File: src/rtl/spi_pkg.sv
// Shared types and constants for the two-requester SPI master.
package spi_pkg;

  typedef enum logic [2:0] {
    S_IDLE  = 3'd0,
    S_SETUP = 3'd1,
    S_HIGH  = 3'd2,
    S_LOW   = 3'd3,
    S_GAP   = 3'd4
  } state_t;

  localparam int unsigned DEFAULT_WIDTH = 10;
  localparam int unsigned NUM_REQ       = 2;

endpackage

File: src/rtl/spi_master_arb_if.sv
// Requester handshake and SPI pin bundle for spi_master_arb.
interface spi_master_arb_if #(
  parameter int unsigned width = spi_pkg::DEFAULT_WIDTH
) ();
  import spi_pkg::*;

  logic [NUM_REQ-1:0] req;
  logic [width-1:0]   tx_data0;
  logic [width-1:0]   tx_data1;
  logic [NUM_REQ-1:0] grant;
  logic [NUM_REQ-1:0] done;
  logic [width-1:0]   rx_data;
  logic               busy;
  logic               sclk;
  logic               ssel;
  logic               mosi;
  logic               miso;

  modport master (
    input  req, tx_data0, tx_data1, miso,
    output grant, done, rx_data, busy, sclk, ssel, mosi
  );

  modport slave (
    output req, tx_data0, tx_data1, miso,
    input  grant, done, rx_data, busy, sclk, ssel, mosi
  );

endinterface

File: src/rtl/spi_tick_gen.sv
// Half-period timer: one-cycle tick after clk_div cycles in the current state.
module spi_tick_gen #(
  parameter int unsigned clk_div = 4
) (
  input  logic clock,
  input  logic reset,
  input  logic i_hold,
  output logic o_tick
);
  localparam int unsigned  CW   = (clk_div > 1) ? $clog2(clk_div) : 1;
  localparam logic [CW-1:0] LAST = CW'(clk_div - 1);

  logic [CW-1:0] r_cnt;

  // Every non-idle state change happens on a tick, so clearing on tick
  // (and holding at zero while idle) restarts the count on each state change.
  always_ff @(posedge clock) begin
    if (reset || i_hold || o_tick) r_cnt <= '0;
    else                           r_cnt <= r_cnt + 1'b1;
  end

  assign o_tick = !i_hold && (r_cnt == LAST);

endmodule

File: src/rtl/spi_master_arb.sv
// Round-robin arbitrated SPI mode-0 master for two on-chip requesters.
module spi_master_arb
  import spi_pkg::*;
#(
  parameter int unsigned width    = DEFAULT_WIDTH,
  parameter int unsigned clk_div  = 4,
  parameter int unsigned ssel_gap = 2
) (
  input  logic             clock,
  input  logic             reset,
  spi_master_arb_if.master bus
);
  localparam int unsigned   BW       = $clog2(width + 1);
  localparam int unsigned   GW       = (ssel_gap > 1) ? $clog2(ssel_gap) : 1;
  localparam logic [BW-1:0] BITS     = BW'(width);
  localparam logic [GW-1:0] GAP_LAST = GW'(ssel_gap - 1);

  state_t             r_state;
  logic [NUM_REQ-1:0] r_grant;
  logic [NUM_REQ-1:0] r_done;
  logic               r_last;
  logic [width-1:0]   r_tx;
  logic [width-1:0]   r_rx;
  logic [width-1:0]   r_rx_data;
  logic [BW-1:0]      r_bitcnt;
  logic [GW-1:0]      r_gap;
  logic               r_sclk;
  logic               r_ssel;

  logic               w_idle;
  logic               w_tick;
  logic               w_win;
  logic [NUM_REQ-1:0] w_grant;
  logic [width-1:0]   w_tx_sel;

  assign w_idle = (r_state == S_IDLE);

  spi_tick_gen #(.clk_div(clk_div)) u_tick (
    .clock  (clock),
    .reset  (reset),
    .i_hold (w_idle),
    .o_tick (w_tick)
  );

  // Round-robin pick: on a tie the requester not served last wins.
  always_comb begin
    w_win = bus.req[1];
    if (&bus.req) w_win = ~r_last;
    w_grant  = w_win ? 2'b10 : 2'b01;
    w_tx_sel = w_win ? bus.tx_data1 : bus.tx_data0;
  end

  // Transfer sequencer: arbitration, sclk generation, shifting, framing.
  always_ff @(posedge clock) begin
    if (reset) begin
      r_state   <= S_IDLE;
      r_grant   <= '0;
      r_done    <= '0;
      r_last    <= 1'b1;
      r_tx      <= '0;
      r_rx      <= '0;
      r_rx_data <= '0;
      r_bitcnt  <= '0;
      r_gap     <= '0;
      r_sclk    <= 1'b0;
      r_ssel    <= 1'b1;
    end else begin
      r_done <= '0;
      case (r_state)
        S_IDLE: begin
          if (|bus.req) begin
            r_state  <= S_SETUP;
            r_grant  <= w_grant;
            r_last   <= w_win;
            r_tx     <= w_tx_sel;
            r_ssel   <= 1'b0;
            r_sclk   <= 1'b0;
            r_bitcnt <= BITS;
          end
        end
        S_SETUP: begin
          if (w_tick) begin
            r_state  <= S_HIGH;
            r_sclk   <= 1'b1;
            r_rx     <= {r_rx[width-2:0], bus.miso};
            r_bitcnt <= r_bitcnt - 1'b1;
          end
        end
        S_HIGH: begin
          // mosi is the tx register MSB; skipping the final shift holds the last bit.
          if (w_tick) begin
            r_state <= S_LOW;
            r_sclk  <= 1'b0;
            if (r_bitcnt != '0) r_tx <= r_tx << 1;
          end
        end
        S_LOW: begin
          if (w_tick) begin
            if (r_bitcnt == '0) begin
              r_state   <= S_GAP;
              r_ssel    <= 1'b1;
              r_done    <= r_grant;
              r_rx_data <= r_rx;
              r_gap     <= '0;
            end else begin
              r_state  <= S_HIGH;
              r_sclk   <= 1'b1;
              r_rx     <= {r_rx[width-2:0], bus.miso};
              r_bitcnt <= r_bitcnt - 1'b1;
            end
          end
        end
        S_GAP: begin
          r_grant <= '0;
          if (w_tick) begin
            if (r_gap == GAP_LAST) r_state <= S_IDLE;
            else                   r_gap   <= r_gap + 1'b1;
          end
        end
        default: r_state <= S_IDLE;
      endcase
    end
  end

  assign bus.grant   = r_grant;
  assign bus.done    = r_done;
  assign bus.rx_data = r_rx_data;
  assign bus.busy    = !w_idle;
  assign bus.sclk    = r_sclk;
  assign bus.ssel    = r_ssel;
  assign bus.mosi    = r_tx[width-1];

endmodule

File: src/flat_wrapper.sv
// flat-port wrapper written by rule: the top's interface ports become plain ports
module spi_master_arb_flat import spi_pkg::*;
#(
  parameter int unsigned width    = DEFAULT_WIDTH,
  parameter int unsigned clk_div  = 4,
  parameter int unsigned ssel_gap = 2
)
  (clock, reset, bus_req, bus_tx_data0, bus_tx_data1, bus_miso, bus_grant, bus_done, bus_rx_data, bus_busy, bus_sclk, bus_ssel, bus_mosi);
  spi_master_arb_if #(.width(width)) bus_i ();
  input  logic clock;
  input  logic reset;
  input wire logic [$bits(bus_i.req)-1:0] bus_req;
  input wire logic [$bits(bus_i.tx_data0)-1:0] bus_tx_data0;
  input wire logic [$bits(bus_i.tx_data1)-1:0] bus_tx_data1;
  input wire logic [$bits(bus_i.miso)-1:0] bus_miso;
  output wire logic [$bits(bus_i.grant)-1:0] bus_grant;
  output wire logic [$bits(bus_i.done)-1:0] bus_done;
  output wire logic [$bits(bus_i.rx_data)-1:0] bus_rx_data;
  output wire logic [$bits(bus_i.busy)-1:0] bus_busy;
  output wire logic [$bits(bus_i.sclk)-1:0] bus_sclk;
  output wire logic [$bits(bus_i.ssel)-1:0] bus_ssel;
  output wire logic [$bits(bus_i.mosi)-1:0] bus_mosi;
  assign bus_i.req = bus_req;
  assign bus_i.tx_data0 = bus_tx_data0;
  assign bus_i.tx_data1 = bus_tx_data1;
  assign bus_i.miso = bus_miso;
  assign bus_grant = bus_i.grant;
  assign bus_done = bus_i.done;
  assign bus_rx_data = bus_i.rx_data;
  assign bus_busy = bus_i.busy;
  assign bus_sclk = bus_i.sclk;
  assign bus_ssel = bus_i.ssel;
  assign bus_mosi = bus_i.mosi;
  spi_master_arb #(.width(width), .clk_div(clk_div), .ssel_gap(ssel_gap)) u_core (.clock(clock), .reset(reset), .bus(bus_i));
endmodule
File: config.mk
export PLATFORM = ihp-sg13g2
export DESIGN_NAME = spi_master_arb_flat
export DESIGN_NICKNAME = d
export VERILOG_FILES = /design/src/rtl/spi_pkg.sv /design/src/rtl/spi_master_arb_if.sv /design/src/rtl/spi_tick_gen.sv /design/src/rtl/spi_master_arb.sv /design/src/flat_wrapper.sv
export SDC_FILE = /design/constraint.sdc
export NUM_CORES = 1
export LEC_CHECK = 0
export ABC_AREA = 0
export CAP_MARGIN = 20
export CORE_UTILIZATION = 32
export DETAILED_ROUTE_END_ITERATION = 10
export DONT_BUFFER_PORTS = 1
export MAX_ROUTING_LAYER = Metal4
export PLACE_DENSITY = 0.48
export SYNTH_ARGS = -nofsm -noshare
export SYNTH_HDL_FRONTEND = slang
export SYNTH_HIERARCHICAL = 1
export SYNTH_SLANG_ARGS = --single-unit
export TNS_END_PERCENT = 30
File: constraint.sdc
create_clock -name clock -period 1.3 [get_ports clock]
set_input_delay 0.13 -clock clock [delete_from_list [all_inputs] [get_ports clock]]
set_output_delay 0.13 -clock clock [all_outputs]
set_load 0.1 [all_outputs]
After elaboration in Yosys (flattened, before gate mapping)
Index checks and enable logic that the tools add are counted.
Widths: inputs -> output; s select.
{"block": "classes", "addsub": 3, "eq_ne": 14, "n_mux": 40, "bitwise": 4, "n_reduce_logical": 27}
{"operator": "$mux 10", "n": 7}
{"operator": "$pmux 10 s2", "n": 2}
{"operator": "$mux 3", "n": 7}
{"operator": "$mux 4", "n": 4}
{"operator": "$reduce_and 4->1", "n": 4}
{"operator": "$pmux 3 s5", "n": 1}
{"operator": "$mux 1", "n": 12}
{"operator": "$pmux 4 s3", "n": 1}
{"operator": "$reduce_and 6->1", "n": 2}
{"operator": "$ne 2x2->1 const B", "n": 5}
{"operator": "$reduce_bool 2->1", "n": 5}
{"operator": "$ne 2x1->1 const B", "n": 4}
{"operator": "$reduce_bool 4->1", "n": 2}
{"operator": "$eq 3x2->1 const B", "n": 2}
{"operator": "$reduce_and 2->1", "n": 3}
{"operator": "$reduce_and 5->1", "n": 1}
{"operator": "$logic_not 4->1", "n": 1}
{"operator": "$mux 2", "n": 2}
{"operator": "$not 1->1", "n": 4}
{"operator": "$pmux 1 s2", "n": 2}
{"operator": "$pmux 1 s4", "n": 1}
{"operator": "$pmux 2 s2", "n": 1}
{"operator": "$reduce_or 4->1", "n": 1}
{"operator": "$sub 4x1->4 const B", "n": 1}
{"operator": "other kinds (12)", "n": 13}
{"block": "totals", "ff_bits": 47, "in_bits": 25, "out_inout_bits": 18, "wordCells": 100}

Logic depth before layout (Yosys ltp)
Gate-level depths: netlist (run 1).
{"block": "depth", "depth_word": 5, "mapped_depth": 11, "mapped_depth_nobuf": 8}

Cells and area by module
Netlist (run 1), hierarchy kept.
{"module": "spi_master_arb", "n_inst": 1, "cells_per_inst": 254, "area_each_um2": 4193.0, "seq_area_each_um2": 2204.5}
{"module": "spi_tick_gen", "n_inst": 1, "cells_per_inst": 8, "area_each_um2": 163.3, "seq_area_each_um2": 98.0}

Worst setup path before layout (run 1)
No wires, ideal clock.
{"block": "synth_timing", "path_kind": "register -> register", "from": "register u_core.r_state[1]", "to": "register u_core.r_rx_data[2], in the netlist u_core/bus.rx_data[2]", "setup_ns": 0.126, "t_arrival_ns": 1.173, "required_time_ns": 1.174, "path_slack_ns": 0.000, "path_stages_with_launch": 12, "n_path_buf": 4, "synth_period_minus_slack_ns": 1.300, "cell_sequence": "dfrbpq_1 buf_16 nor3_2 inv_1 and3_1 nand3b_1 buf_1 or2_1 buf_4 buf_8 nand2_1 a21oi_1"}
{"block": "synth_via", "elab_chain_cells": 4, "word_cells_on_any_way": 5, "cone_classes": "eq/ne (1); reduce/logical (4)"}
{"item": "from (decl)", "line": "spi_master_arb.sv:18", "rtl": "state_t r_state;"}
{"item": "from (signal assigned)", "line": "spi_master_arb.sv:56", "rtl": "r_state <= S_IDLE;"}
{"item": "from (signal assigned)", "line": "spi_master_arb.sv:72", "rtl": "r_state <= S_SETUP;"}
{"item": "from (signal assigned)", "line": "spi_master_arb.sv:83", "rtl": "r_state <= S_HIGH;"}
{"item": "$logic_not 3->1", "line": "spi_master_arb.sv:36", "rtl": "assign w_idle = (r_state == S_IDLE);"}
{"item": "net u_core.w_idle", "line": "spi_master_arb.sv:30", "rtl": "logic w_idle;"}
{"item": "$logic_not 1->1", "line": "spi_tick_gen.sv:22", "rtl": "assign o_tick = !i_hold && (r_cnt == LAST);"}
{"item": "$logic_and 1x1->1", "line": "spi_tick_gen.sv:22"}
{"item": "net u_core.w_tick", "line": "spi_master_arb.sv:31", "rtl": "logic w_tick;"}
{"item": "$reduce_and 3->1 (no line)"}
{"item": "to (signal assigned)", "line": "spi_master_arb.sv:103", "rtl": "r_rx_data <= r_rx;"}
{"item": "to (decl)", "line": "spi_master_arb.sv:24", "rtl": "logic [width-1:0] r_rx_data;"}
The timed path passes the listed nets, and every way through them passes these cells.
A chain may end at the register's enable or synchronous reset.

Final worst setup path (run 1)
{"block": "layout_timing", "from": "register u_core.r_state[0]", "to": "register u_core.r_rx[1]"}
{"block": "layout_via", "elab_chain_cells": 5, "word_cells_on_any_way": 11, "cone_classes": "eq/ne (5); mux (1); reduce/logical (5)"}
{"item": "$logic_not 3->1 (*)", "line": "spi_master_arb.sv:36"}
{"item": "net u_core.w_idle", "line": "spi_master_arb.sv:30"}
{"item": "$logic_not 1->1 (*)", "line": "spi_tick_gen.sv:22"}
{"item": "$logic_and 1x1->1 (*)", "line": "spi_tick_gen.sv:22"}
{"item": "net u_core.w_tick", "line": "spi_master_arb.sv:31"}
{"item": "$ne 2x2->1 (no line)"}
{"item": "$reduce_and 4->1 (no line) (*)"}
{"item": "to (signal assigned)", "line": "spi_master_arb.sv:85", "rtl": "r_rx <= {r_rx[width-2:0], bus.miso};"}
{"item": "to (signal assigned)", "line": "spi_master_arb.sv:108", "rtl": "r_rx <= {r_rx[width-2:0], bus.miso};"}
{"item": "to (decl)", "line": "spi_master_arb.sv:23", "rtl": "logic [width-1:0] r_rx;"}
The timed path passes the listed nets; every way through them passes the cells marked *.

==> results of run 1 <==
## timing repair
item,CTS,global route
setup endpoints to repair,4,34
pin swaps,1,2
resized for setup,0,6
endpoints found under the hold margin,34,31
setup buffers,0,2
## power groups by stage
stage / combinational [W] / clock [W] / sequential (W)
floorplan: 0.000135 / 0 / 0.00208
global placement: 0.000213 / 0 / 0.00205
detailed placement: 0.000213 / 0 / 0.00205
CTS: 0.000220 / 0.000602 / 0.00202
global route: 0.000246 / 0.000655 / 0.00202
finish: 0.000221 / 0.000575 / 0.00202
## cells by family (layout without fill, tap and decap cells)
| group | after synthesis | in the layout | share of synthesized area |
|---|---|---|---|
| simple gates | 121 | 121 | 0.240 |
| compound gates | 61 | 61 | 0.133 |
| flops | 47 | 47 | 0.529 |
| buf+inv | 20 | 63 | 0.0500 |
| mux | 10 | 10 | 0.0417 |
| other cells | 2 | 47 | 0.00333 |
| xor+xnor | 1 | 1 | 0.00333 |
## area by class of cell
type,instances,area (µm²),share of cell area
sequential,47,2300,0.454
multi-input combinational,193,1830,0.361
timing repair buffer,48,434,0.0856
tie,47,341,0.0673
clock buffer,9,131,0.0258
inverter,5,27.2,0.00537
clock inverter,1,5.44,0.00107
## worst max-delay path, stage by stage (launching register included)
cell             delay (ns)
sg13g2_dfrbpq_1        0.20
sg13g2_nor3_2          0.04
sg13g2_inv_1           0.03
sg13g2_and3_2          0.16
sg13g2_nand3b_1        0.15
sg13g2_buf_2           0.13
sg13g2_a21o_1          0.13
sg13g2_buf_1           0.12
sg13g2_nand2_1         0.06
sg13g2_a21oi_1         0.07
## sequential cells by signal (all words and copies together) (netlist names)
signal and cells:
u_core/bus.done 2, u_core/bus.ssel 1, u_core/r_state 3, u_core/r_rx 10, u_core/r_gap 1, u_core/u_tick/r_cnt 2, u_core/bus.sclk 1, u_core/r_last 1
u_core/bus.grant 2, u_core/r_tx 10, u_core/r_bitcnt 4, u_core/bus.rx_data 10
## layer usage
metal | global-route usage | vias to the layer above | part of all wire
Metal1 | - | 1050 | -
Metal2 | 0.123 | 795 | 0.55
Metal3 | 0.0751 | 18 | 0.44
Metal4 | 0 | 0 | 0.0099
Metal5 | - | - | 0
## final timing paths
check                                             end  slack, ns  cells after the start
worst max-delay path                   u_core/r_rx[1]       0.09                      9
worst min-delay path            u_core/bus.rx_data[0]      -0.05                      1
worst max register to register         u_core/r_rx[1]       0.09                      9
worst min register to register         u_core/r_tx[5]       0.28                      2
## layout by cell type, fill, tap and decap left out
cell / instances
sg13g2_a21oi_2: 1
sg13g2_a22oi_1: 2
sg13g2_buf_2: 6
sg13g2_inv_1: 6
sg13g2_nor2b_1: 3
sg13g2_nand3b_1: 2
sg13g2_nand4_1: 1
sg13g2_or2_2: 1
sg13g2_dfrbpq_1: 47
sg13g2_buf_8: 2
sg13g2_mux2_1: 10
sg13g2_xnor2_1: 1
sg13g2_dlygate4sd3_1: 3
sg13g2_nand2_1: 58
sg13g2_buf_1: 35
sg13g2_nor4_1: 2
sg13g2_a21o_1: 3
sg13g2_a221oi_1: 1
sg13g2_nor3_1: 5
sg13g2_nand2_2: 2
sg13g2_or2_1: 1
sg13g2_tiehi: 47
sg13g2_nand3_1: 6
sg13g2_and2_1: 13
sg13g2_nor3_2: 4
sg13g2_a21oi_1: 41
sg13g2_o21ai_1: 13
sg13g2_nor2b_2: 1
sg13g2_nor2_2: 3
sg13g2_buf_4: 11
sg13g2_nor2_1: 9
sg13g2_and3_1: 1
sg13g2_nor4_2: 1
sg13g2_and3_2: 1
sg13g2_nand2b_1: 7
## through the flow
| step | hold WS, ns | setup TNS [ns] | power (W) | util | instances |
|---|---|---|---|---|---|
| finish | -0.0477 | 0 | 0.00282 | 0.385 | 350 |
| global route | -0.0455 | -0.000968 | 0.00292 | 0.385 | 350 |
| CTS | -0.0390 | 0 | 0.00284 | 0.383 | 348 |
| detailed placement | 0.207 | 0 | 0.00226 | 0.369 | 335 |
| global placement | 0.203 | 0 | 0.00226 | 0.369 | 335 |
| floorplan | 0.185 | 0 | 0.00222 | - | 307 |
==> reports/results.txt, run 1 <==
Detailed-route via count: 1,863. The run gives 0 as the max-capacitance violation count. At the placement stage, the worst setup path has a slack of 0.00932 ns. The run gives 43 as the total I/O pin count. The count of final max-slew check failures is 0, and the leakage power summed over all cells is 518 nW.

For the weighted congestion reported at the end of routability-driven placement, the log shows 0.597. The root buffer cell chosen for the clock tree is sg13g2_buf_4. TritonCTS built the clock tree. The fraction of power spent switching nets works out to 0.167.

VDD sags by at most 4890 µV. Initial cell density of the core: 0.331. The TritonCTS buffer count was 9.

Category of the critical setup timing path: flip-flop to flip-flop. The run finished, with violations left. After detailed routing, the Metal3 layer carries 3340 µm of wire. The required arrival time at the worst endpoint is 1.41 ns, and the global-route wire length before repair is 12,500 µm. The number of design rule violations left after detail routing was 0; the number of vias per cell was 5.32. The internal power of the cells was 0.00235 W. The number of buffers added to fix hold violations after cts was 3; the sequential power share was 0.718.

The tools report the estimated wirelength of the detail-placed design as 5760 µm. The die covers 23,000 µm². The logs give 376 for the net count reported at finish and -0.0477 ns for the worst hold slack across all endpoints. Ratio of final minimum period to clock period: 0.927. The worst clock skew was 0.00527 ns; the post-synthesis sequential area ratio was 0.529. The checks that failed: hold timing. The relative contribution of the clock network to total power is 0.204, and the area after detailed placement is 4860 µm². For the pin with the worst max-slew slack, the measured transition is 0.430 ns.

Counting flops and latches in the post-synthesis netlist gives 47. The initial antenna violation count was 0. The prevailing post-synth register cell was sg13g2_dfrbpq_1.

Max-fanout violation count: 0. The top cell type by total area after synthesis is sg13g2_dfrbpq_1. The layout has 870 filler cells.

After synthesis, the cell types taking the most area are sg13g2_dfrbpq_1, sg13g2_nand2_1, sg13g2_a21oi_1. The total number of H-tree levels was 3; the relative slew slack was 0.829. The logs give 0 for the final global-route overflow total and 30 for the number of rows in the core area. The routed design has 7660 µm of wire.

During synthesis, Yosys emitted a total of 5 warnings. The worst hold path startpoint is reset. Clock-pin slew was measured on the worst setup and hold paths at 0.05 ns. After technology mapping, the gate count stands at 262. The number of library cell types mapped by synthesis is 32.

Setup repair after global routing could not meet its margin everywhere. The wire length per cell after detailed routing is 21.9 µm. Sorting the synthesized cells by how often they occur yields sg13g2_nand2_1, sg13g2_dfrbpq_1, sg13g2_a21oi_1, sg13g2_and2_1, sg13g2_o21ai_1. For this design the total switching power over the nets is 0.000472 W. The share of post-route cells with drive strength above 1 was 0.0943. Entering global routing, the biggest net connects 40 pins.

The arrival time reported for the critical path endpoint was 1.32 ns; the shortest clock period the worst path allows after layout was 1.21 ns. In the final routing, the length of wire on Metal2 measures 4240 µm. The cell area that synthesis handed to floorplanning was 4360 µm². The die is 152 µm tall. The tightest min-delay check is of the input pin to flip-flop type. The tools report the start of the worst register-to-register path as u_core/r_state[0]. Yosys instantiated no cell more often than sg13g2_nand2_1.

After layout, the worst setup slack is 0.0948 ns. The floorplan step defined a core boundary enclosing 13,200 µm². Total of endpoints with negative setup slack in the final report: 0.

The count of routing violations after the opening detailed-route iteration is 109. Endpoint kind of the worst setup timing path: a flip-flop. The logs give 0 for the count of inserted antenna diode cells and 5070 µm² for the summed area of non-filler cells in the final layout.

STA classifies the critical path startpoint as a flip-flop. The power per standard cell area is 556 nW/µm², and the via count of the first global-routing pass is 2,026. Summed over all nets, wire length on Metal4 after detailed routing comes to 76 µm. Synthesized area per cell: 16.6 µm². The count of final hold-check violations is 31.

For the worst-skew pair, the clock arrives at the later sink with an insertion delay of 0.23 ns. Compared with the post-synthesis result, the final layout area differs by 16.3%. Input and output buffers added on the ports amount to 0. The count of TritonRoute iterations in the first routing pass is 4, and the top-area cell type share of the netlist area is 0.529. The count of nets left with antenna violations once routing finished came out at 0. The horizontal die dimension was 152 µm; the total track usage was 0.0670.

Logic gate share of total power: 0.078. The launch point of the critical path was u_core/r_state[0]. Tap insertion was completed with 0 tapcells.

The tools report the number of sinks driven by the clock tree as 47. The maximum buffer depth of the clock tree is 2. Timing would allow up to 830 MHz. In this run the worst path has a maximum fanout of 5.
No activity file was read; power rests on OpenSTA's default activity.
==> run 2: changes to the inputs <==
==> constraint.sdc (replaced) <==
create_clock -name clock -period 1.3 [get_ports clock]
set_input_delay 0.065 -clock clock [delete_from_list [all_inputs] [get_ports clock]]
set_output_delay 0.065 -clock clock [all_outputs]
set_load 0.1 [all_outputs]
==> reports/results.txt, run 2 (same netlist as run 1, synthesis figures left out) <==
The flow ran to the end, but the final reports show violations. The final reports fail on hold timing. The logic gate share of total power came out at 0.079. The category of the critical setup timing path was flip-flop to flip-flop. Number of standard cells in the layout, taps in and fillers out: 350.

The clock passes through at most 2 buffers. The multi-input combinational cells in the finished layout cover a total of 1830 µm². The ratio of final minimum period to clock period is 0.928, and the final global-route overflow total is 0. Port buffering added 0 buffers. On the worst path, the slowest cell contributes a delay of 0.19 ns. The share of post-route cells with drive strength above 1 is 0.0943. The count of final hold-check violations was 35. The layout-stage area growth over the synthesis result was 16.3%; the total negative setup slack was 0 ns. The reported net switching power came out at 0.000470 W. In the routed layout, each cell is associated on average with a via count of 5.36. Data on the critical path arrives at its endpoint at 1.32 ns. The fraction of power spent switching nets was 0.167. After the first detailed-routing iteration, the DRC count stood at 108. The logs give 13,200 µm² for the area of the core and 40 for the largest net degree at the start of global routing. The final route contains 1,877 vias. For this block, the routed nets add up to 7660 µm of wire. Setup repair after global routing could not meet its margin everywhere. The clock transition at the register clock pins on the worst setup and hold paths after CTS was 0.05 ns. For the worst-skew pair, the clock arrives at the later sink with an insertion delay of 0.23 ns. Across the run, the number of max-cap violations was 0.

Routability-driven placement finished with a final weighted congestion of 0.597. The count of inserted antenna diode cells was 0. Fill cells in the final layout number 870. Estimated wirelength of the detail-placed design: 5760 µm.

Once placement completed, the tool counted placed cells totaling 335. Between clock sinks in the finished design, the worst skew comes to 0.00542 ns. In the layout the commonest cells are sg13g2_nand2_1, sg13g2_dfrbpq_1, sg13g2_tiehi.

The worst-margin pin slew was 0.430 ns. The worst register-to-register path begins at u_core/r_state[0]. The total of endpoints with negative setup slack in the final report was 0. Total number of H-tree levels: 3. The relative slew slack is 0.829, and the horizontal die dimension is 152 µm.

Cell internal power was estimated by the tool at 0.00235 W. Max-fanout violation count: 0. The type of the most critical hold path was input pin to flip-flop. Once layout is done, the placed cells without fillers occupy 5070 µm². The leakage power summed over all cells is 518 nW.

TritonCTS built the clock tree. For the relative contribution of the clock network to total power, the log shows 0.203. The tools report the endpoint kind of the worst setup timing path as a flip-flop. The count of TritonRoute iterations in the first routing pass was 4. The tools report the clock root buffer as sg13g2_buf_4. The number of design rule violations left after detail routing was 0. Upper clock frequency limit: 829 MHz. The number of sinks driven by the clock tree was 47. The tools report the utilization after layout as 0.385. The number of rows in the core area was 30; the required arrival time at the worst endpoint was 1.41 ns.

The peak fanout along the critical path is 5. The worst hold path begins at reset. The die area was 23,000 µm²; the count of inserted tapcells was 0. The routed wire length on Metal3 is 3360 µm, and the power per standard cell area is 556 nW/µm². Registers take 2300 µm². The cell type of the slowest stage on the worst timing path is sg13g2_dfrbpq_1.

The wire length per cell after detailed routing was 21.9 µm; the total I/O pin count was 43. The initial antenna violation count came out at 0. The run gives 2,027 as the via count of the first global-routing pass.

The worst setup path is launched from a flip-flop. The count of final max-slew check failures came out at 0. IR analysis of the VDD net gives a maximum drop of 4890 µV.

From bottom edge to top edge, the die measures 152 µm. The first global-routing pass estimated 12,500 µm of wire. The run gives 0.331 as the initial cell density of the core.

TritonCTS created 9 clock buffers. The number of nets with antenna violations after routing is 0. Leaving out fill and tap cells, the most frequent cell in the layout is sg13g2_nand2_1. The shortest clock period the worst path allows after layout was 1.21 ns. Buffers inserted to repair hold after CTS numbered 3. Summing all placed instances gives a cell area of 4860 µm². The sequential power share came out at 0.718. The launch point of the critical path is u_core/r_state[0].

The critical path goes through nor3_2, inv_1, and3_2, nand3b_1, buf_2, a21o_1, buf_1, nand2_1, a21oi_1. For this block, wires on Metal2 add up to 4230 µm. The net count of the finished layout is 376. The routed length on Metal4 is 74 µm, and the worst hold slack across all endpoints is -0.113 ns. The tools report the total track usage as 0.0670.
==> run 2: cell counts in the layout (fill, tap and decap cells not counted) <==
Identical to the previous run, type by type.
==> run 2: area by class of cell <==
type	count	share of cell area
inverters	5	0.00537
clock buffers	9	0.0258
clock inverters	1	0.00107
tie cells	47	0.0673
flip-flops and latches	47	0.454
multi-input cells	193	0.361
repair buffers	48	0.0856
==> run 2: routing by layer <==
layer   share of wire  up-vias  global-route usage
Metal1              -     1050                   -
Metal2           0.55      809               0.123
Metal3           0.44       18              0.0751
Metal5              0        -                   -
Metal4         0.0097        0                   0
==> run 2: timing repair <==
action,4_1_cts,5_1_grt
setup buffers,0,2
gates resized for setup,0,6
hold endpoints to repair,38,35
pin swaps,1,2
endpoints found under the setup margin,4,34
==> run 2: power by group through the flow <==
stage               sequential (W)  combinational (W)  clock [W]
floorplan                  0.00208           0.000135          0
global placement           0.00205           0.000213          0
detailed placement         0.00205           0.000213          0
CTS                        0.00202           0.000220   0.000602
global route               0.00202           0.000246   0.000655
finish                     0.00202           0.000221   0.000573
==> run 2: worst paths after layout <==
check,cells after the start,slack [ns],endpoint
max,9,0.09,u_core/r_rx[1]
min,1,-0.11,u_core/bus.rx_data[0]
max reg2reg,9,0.09,u_core/r_rx[1]
min reg2reg,2,0.28,u_core/r_tx[5]
==> run 2: critical path: cells and delay by family, from the launching register on <==
kind                   cells  cell delay (ns)
flip-flops                 1             0.19
AND/OR/NAND/NOR            4             0.41
buffers and inverters      3             0.28
AO/OA/AOI/OAI              2             0.20
==> run 2: stage by stage <==
step,power [W],setup slack (ns),hold slack (ns)
2_1_floorplan,0.00222,0.000367,0.120
3_3_place_gp,0.00226,0.000106,0.138
3_5_place_dp,0.00226,0.00932,0.142
4_1_cts,0.00284,0.00243,-0.104
5_1_grt,0.00292,-0.000968,-0.110
6_report,0.00282,0.0938,-0.113
==> run 3: changes to the inputs <==
--- a/config.mk
+++ b/config.mk
@@ -5,13 +5,14 @@
 export SDC_FILE = /design/constraint.sdc
 export NUM_CORES = 1
 export LEC_CHECK = 0
-export ABC_AREA = 0
+export ABC_AREA = 1
 export CAP_MARGIN = 20
 export CORE_UTILIZATION = 32
 export DETAILED_ROUTE_END_ITERATION = 10
 export DONT_BUFFER_PORTS = 1
+export HOLD_SLACK_MARGIN = 0.15
 export MAX_ROUTING_LAYER = Metal4
-export PLACE_DENSITY = 0.48
+export PLACE_DENSITY = 0.58
 export SYNTH_ARGS = -nofsm -noshare
 export SYNTH_HDL_FRONTEND = slang
 export SYNTH_HIERARCHICAL = 1
==> reports/results.txt, run 3 <==
The tools report the startpoint type of the worst setup path as an input pin. Synthesis produced 349 cells. The congestion estimate from routability-driven global placement came to 0.701. Synthesized area per cell: 13.5 µm².

The run gives 1.41 ns as the required arrival time at the worst endpoint. STA classifies the critical path endpoint as a flip-flop. The run gives 841 MHz as the upper clock frequency limit.

Post-detailed-routing wire length: 8210 µm. Dividing the detail-routed wire length by the instance count gives 17.8 µm. The initial cell density of the core was 0.333; the utilization after layout was 0.409. Start of the worst register-to-register path: u_core/r_state[0].

Traced cell by cell, the critical path runs through dlygate4sd3_1, buf_1, nand2_1, buf_1, nand2b_1, nand3_1, nand2_2, nand2_1, nor2b_1. Clock latency on the worst-skew pair, taken at its later pin, is 0.23 ns. No sink is reached through more buffers than the 2 on the longest clock path. For the count of final max-slew check failures, the log shows 0.

Leading cell type in the layout, fill and taps excluded: sg13g2_nand2_1. The peak fanout along the critical path is 8. The cell area after synthesis came out at 4720 µm².

Pin placement for this block handled 43 I/O pins. The first routing iteration left 86 violations. The total of endpoints with negative setup slack in the final report came out at 0. In the post-synthesis netlist, the cell with the most instances is sg13g2_nand2_1. The most critical setup path has its startpoint at bus_req[1]. sg13g2_dfrbpq_1 takes more of the synthesized area than any other cell. The max-fanout violation count is 0. The run finished with clean final reports.

Share of post-route cells with drive strength above 1: 0.0957. The worst path in the final design needs a cycle of 1.19 ns, including I/O delays and setup. The ratio of final minimum period to clock period was 0.915. Summed over all cells, the static leakage comes to 545 nW. The logs give 1.30 ns for the arrival time reported for the critical path endpoint and 0.488 for the post-synthesis sequential area ratio.

Between clock sinks in the finished design, the worst skew comes to 0.00404 ns. Power spread over the standard cell area amounts to 843 nW/µm². During synthesis, Yosys emitted a total of 5 warnings.

The power consumption is 0.00489 W, and the number of rows in the core area is 31. The count of buffers added on input and output ports is 0. The endpoint identified for the worst register-to-register timing path is u_core/r_bitcnt[3].

The worst register-to-register path has a depth of 12. After clock tree synthesis, the clock-pin slew on the worst setup and hold paths is 0.05 ns. Worst-margin pin slew: 0.459 ns. In this run the worst setup path terminates at u_core/r_tx[0]. The count of inserted antenna diode cells is 0. For the largest net degree at the start of global routing, the log shows 11. The prevailing post-synth register cell was sg13g2_dfrbpq_1. The first global-routing pass estimated 13,600 µm of wire. The top-area cell type share of the netlist area was 0.488; the final global-route overflow total was 0.

The flip-flop and latch count after synthesis is 47, and the number of vias per cell is 4.89. In the post-synthesis netlist, the biggest area contributors are sg13g2_dfrbpq_1, sg13g2_nand2_1, sg13g2_nand3_1. In the routed design, unresolved DRC markers number 0. Clock tree synthesis inserted a total of 9 buffers. The run gives 23,000 µV as the largest vdd supply drop. The final route contains 2,250 vias. The horizontal die dimension was 156 µm; the total number of H-tree levels was 3.

The slowest stage of the critical path is the sg13g2_dlygate4sd3_1 cell. The net count of the finished layout is 486. The via count of the first global-routing pass is 2,347. The setup check on the worst reg-to-reg path leaves a slack of 0.11 ns. CTS saw 47 sinks.

The HPWL after detailed placement is 6150 µm. Relative to the synthesized area, the layout overhead comes to 23.0%. The relative slew slack was 0.817; the total track usage was 0.0676. The tools report the die area as 24,500 µm². The clock root buffer is sg13g2_buf_4. The biggest cell delay along the critical path was 0.38 ns.

The commonest cells after synthesis are sg13g2_nand2_1, sg13g2_dfrbpq_1, sg13g2_inv_1, sg13g2_nand3_1, sg13g2_nor2b_1. The library cells used most frequently in the layout, excluding fill and tap cells, are sg13g2_nand2_1, sg13g2_tiehi, sg13g2_dfrbpq_1. For the initial antenna violation count, the log shows 0.

The critical path is of the input pin to flip-flop type. After floorplanning, the core was sized to cover 14,200 µm². Tap insertion was completed with 0 tapcells. The run gives 20 as the number of library cell types mapped by synthesis. The min-delay analysis places its worst path in the category input pin to flip-flop. The count of TritonRoute iterations in the first routing pass was 4; the count of final hold-check violations was 0. Counting tap cells, the placed design contains a total of 425 instances. For this run, the number of standard cells in the final layout without fillers is 460. Max-cap violations in this run came to 0. The number of nets with antenna violations after routing was 0; the height of the die was 156 µm. TritonCTS built the clock tree.
## run 3: changes by cell type after synthesis, sizes merged, moves of 4 or more
cell | previous run | this run
nand2 | 60 | 112
inv | 5 | 47
nand3 | 6 | 40
nor2b | 4 | 28
a21oi | 42 | 21
and2 | 13 | 0
mux2 | 10 | 0
nor3 | 9 | 5
## run 3: cell type report
type                    count  area (µm²)
multi-input cells         239        2020
tie cells                  47         341
clock buffers               9         131
clock inverters             1        5.44
repair buffers             70         728
flip-flops and latches     47        2310
inverters                  47         267
fillers                   915        8380
## run 3: routing by layer
| metal | wire, µm | vias to the layer above | GRT usage |
|---|---|---|---|
| Metal1 | - | 1290 | - |
| Metal2 | 4470 | 936 | 0.122 |
| Metal3 | 3640 | 24 | 0.0782 |
| Metal4 | 99 | 0 | 0 |
| Metal5 | 0 | - | - |
## run 3: where the power goes
group	switching, W	total [W]	internal, W
clock	0.000310	0.000567	0.000257
sequential	0.000104	0.00255	0.00245
combinational	0.00107	0.00177	0.000702
## run 3: per-stage QoR
stage	TNS, ns	setup slack [ns]	hold WS, ns	instance area [µm²]
6_report	0	0.111	0.169	5800
5_1_grt	-0.00777	-0.00512	0.184	5800
4_1_cts	0	0.0332	0.154	5760
3_5_place_dp	0	0.0621	0.125	5260
3_3_place_gp	0	0.111	0.123	5260
2_1_floorplan	-2.38	-0.114	0.118	5090
## run 3: what timing repair did
action | 4_1_cts | 5_1_grt
setup endpoints to repair | 0 | 24
endpoints found under the hold margin | 24 | 0
hold buffers | 22 | 0
setup buffers | 0 | 1
gates resized for setup | 0 | 9
## run 3: critical path: cells and delay by family
| kind | cells | cell delay, ns |
|---|---|---|
| buffers and inverters | 3 | 0.74 |
| and+or+nand+nor | 6 | 0.49 |
## run 3: how the worst min path moves through the flow
| stage | from | endpoint | cells past startpoint |
|---|---|---|---|
| floorplan | reset | u_core/bus.grant[1] | 1 |
| global placement | reset | u_core/r_gap | 1 |
| detailed placement | reset | u_core/bus.grant[1] | 1 |
| CTS | bus_req[1] | u_core/r_tx[3] | 6 |
| global route | bus_req[1] | u_core/r_tx[3] | 6 |
| finish | bus_req[1] | u_core/r_tx[3] | 6 |
## run 3: kinds of logic after synthesis
| kind of cell | Yosys count | share of synthesized area |
|---|---|---|
| AO/OA/AOI/OAI | 32 | 0.0616 |
| flip-flops | 47 | 0.488 |
| other | 2 | 0.00308 |
| AND/OR/NAND/NOR | 206 | 0.357 |
| buffers and inverters | 61 | 0.0870 |
| XOR/XNOR | 1 | 0.00308 |
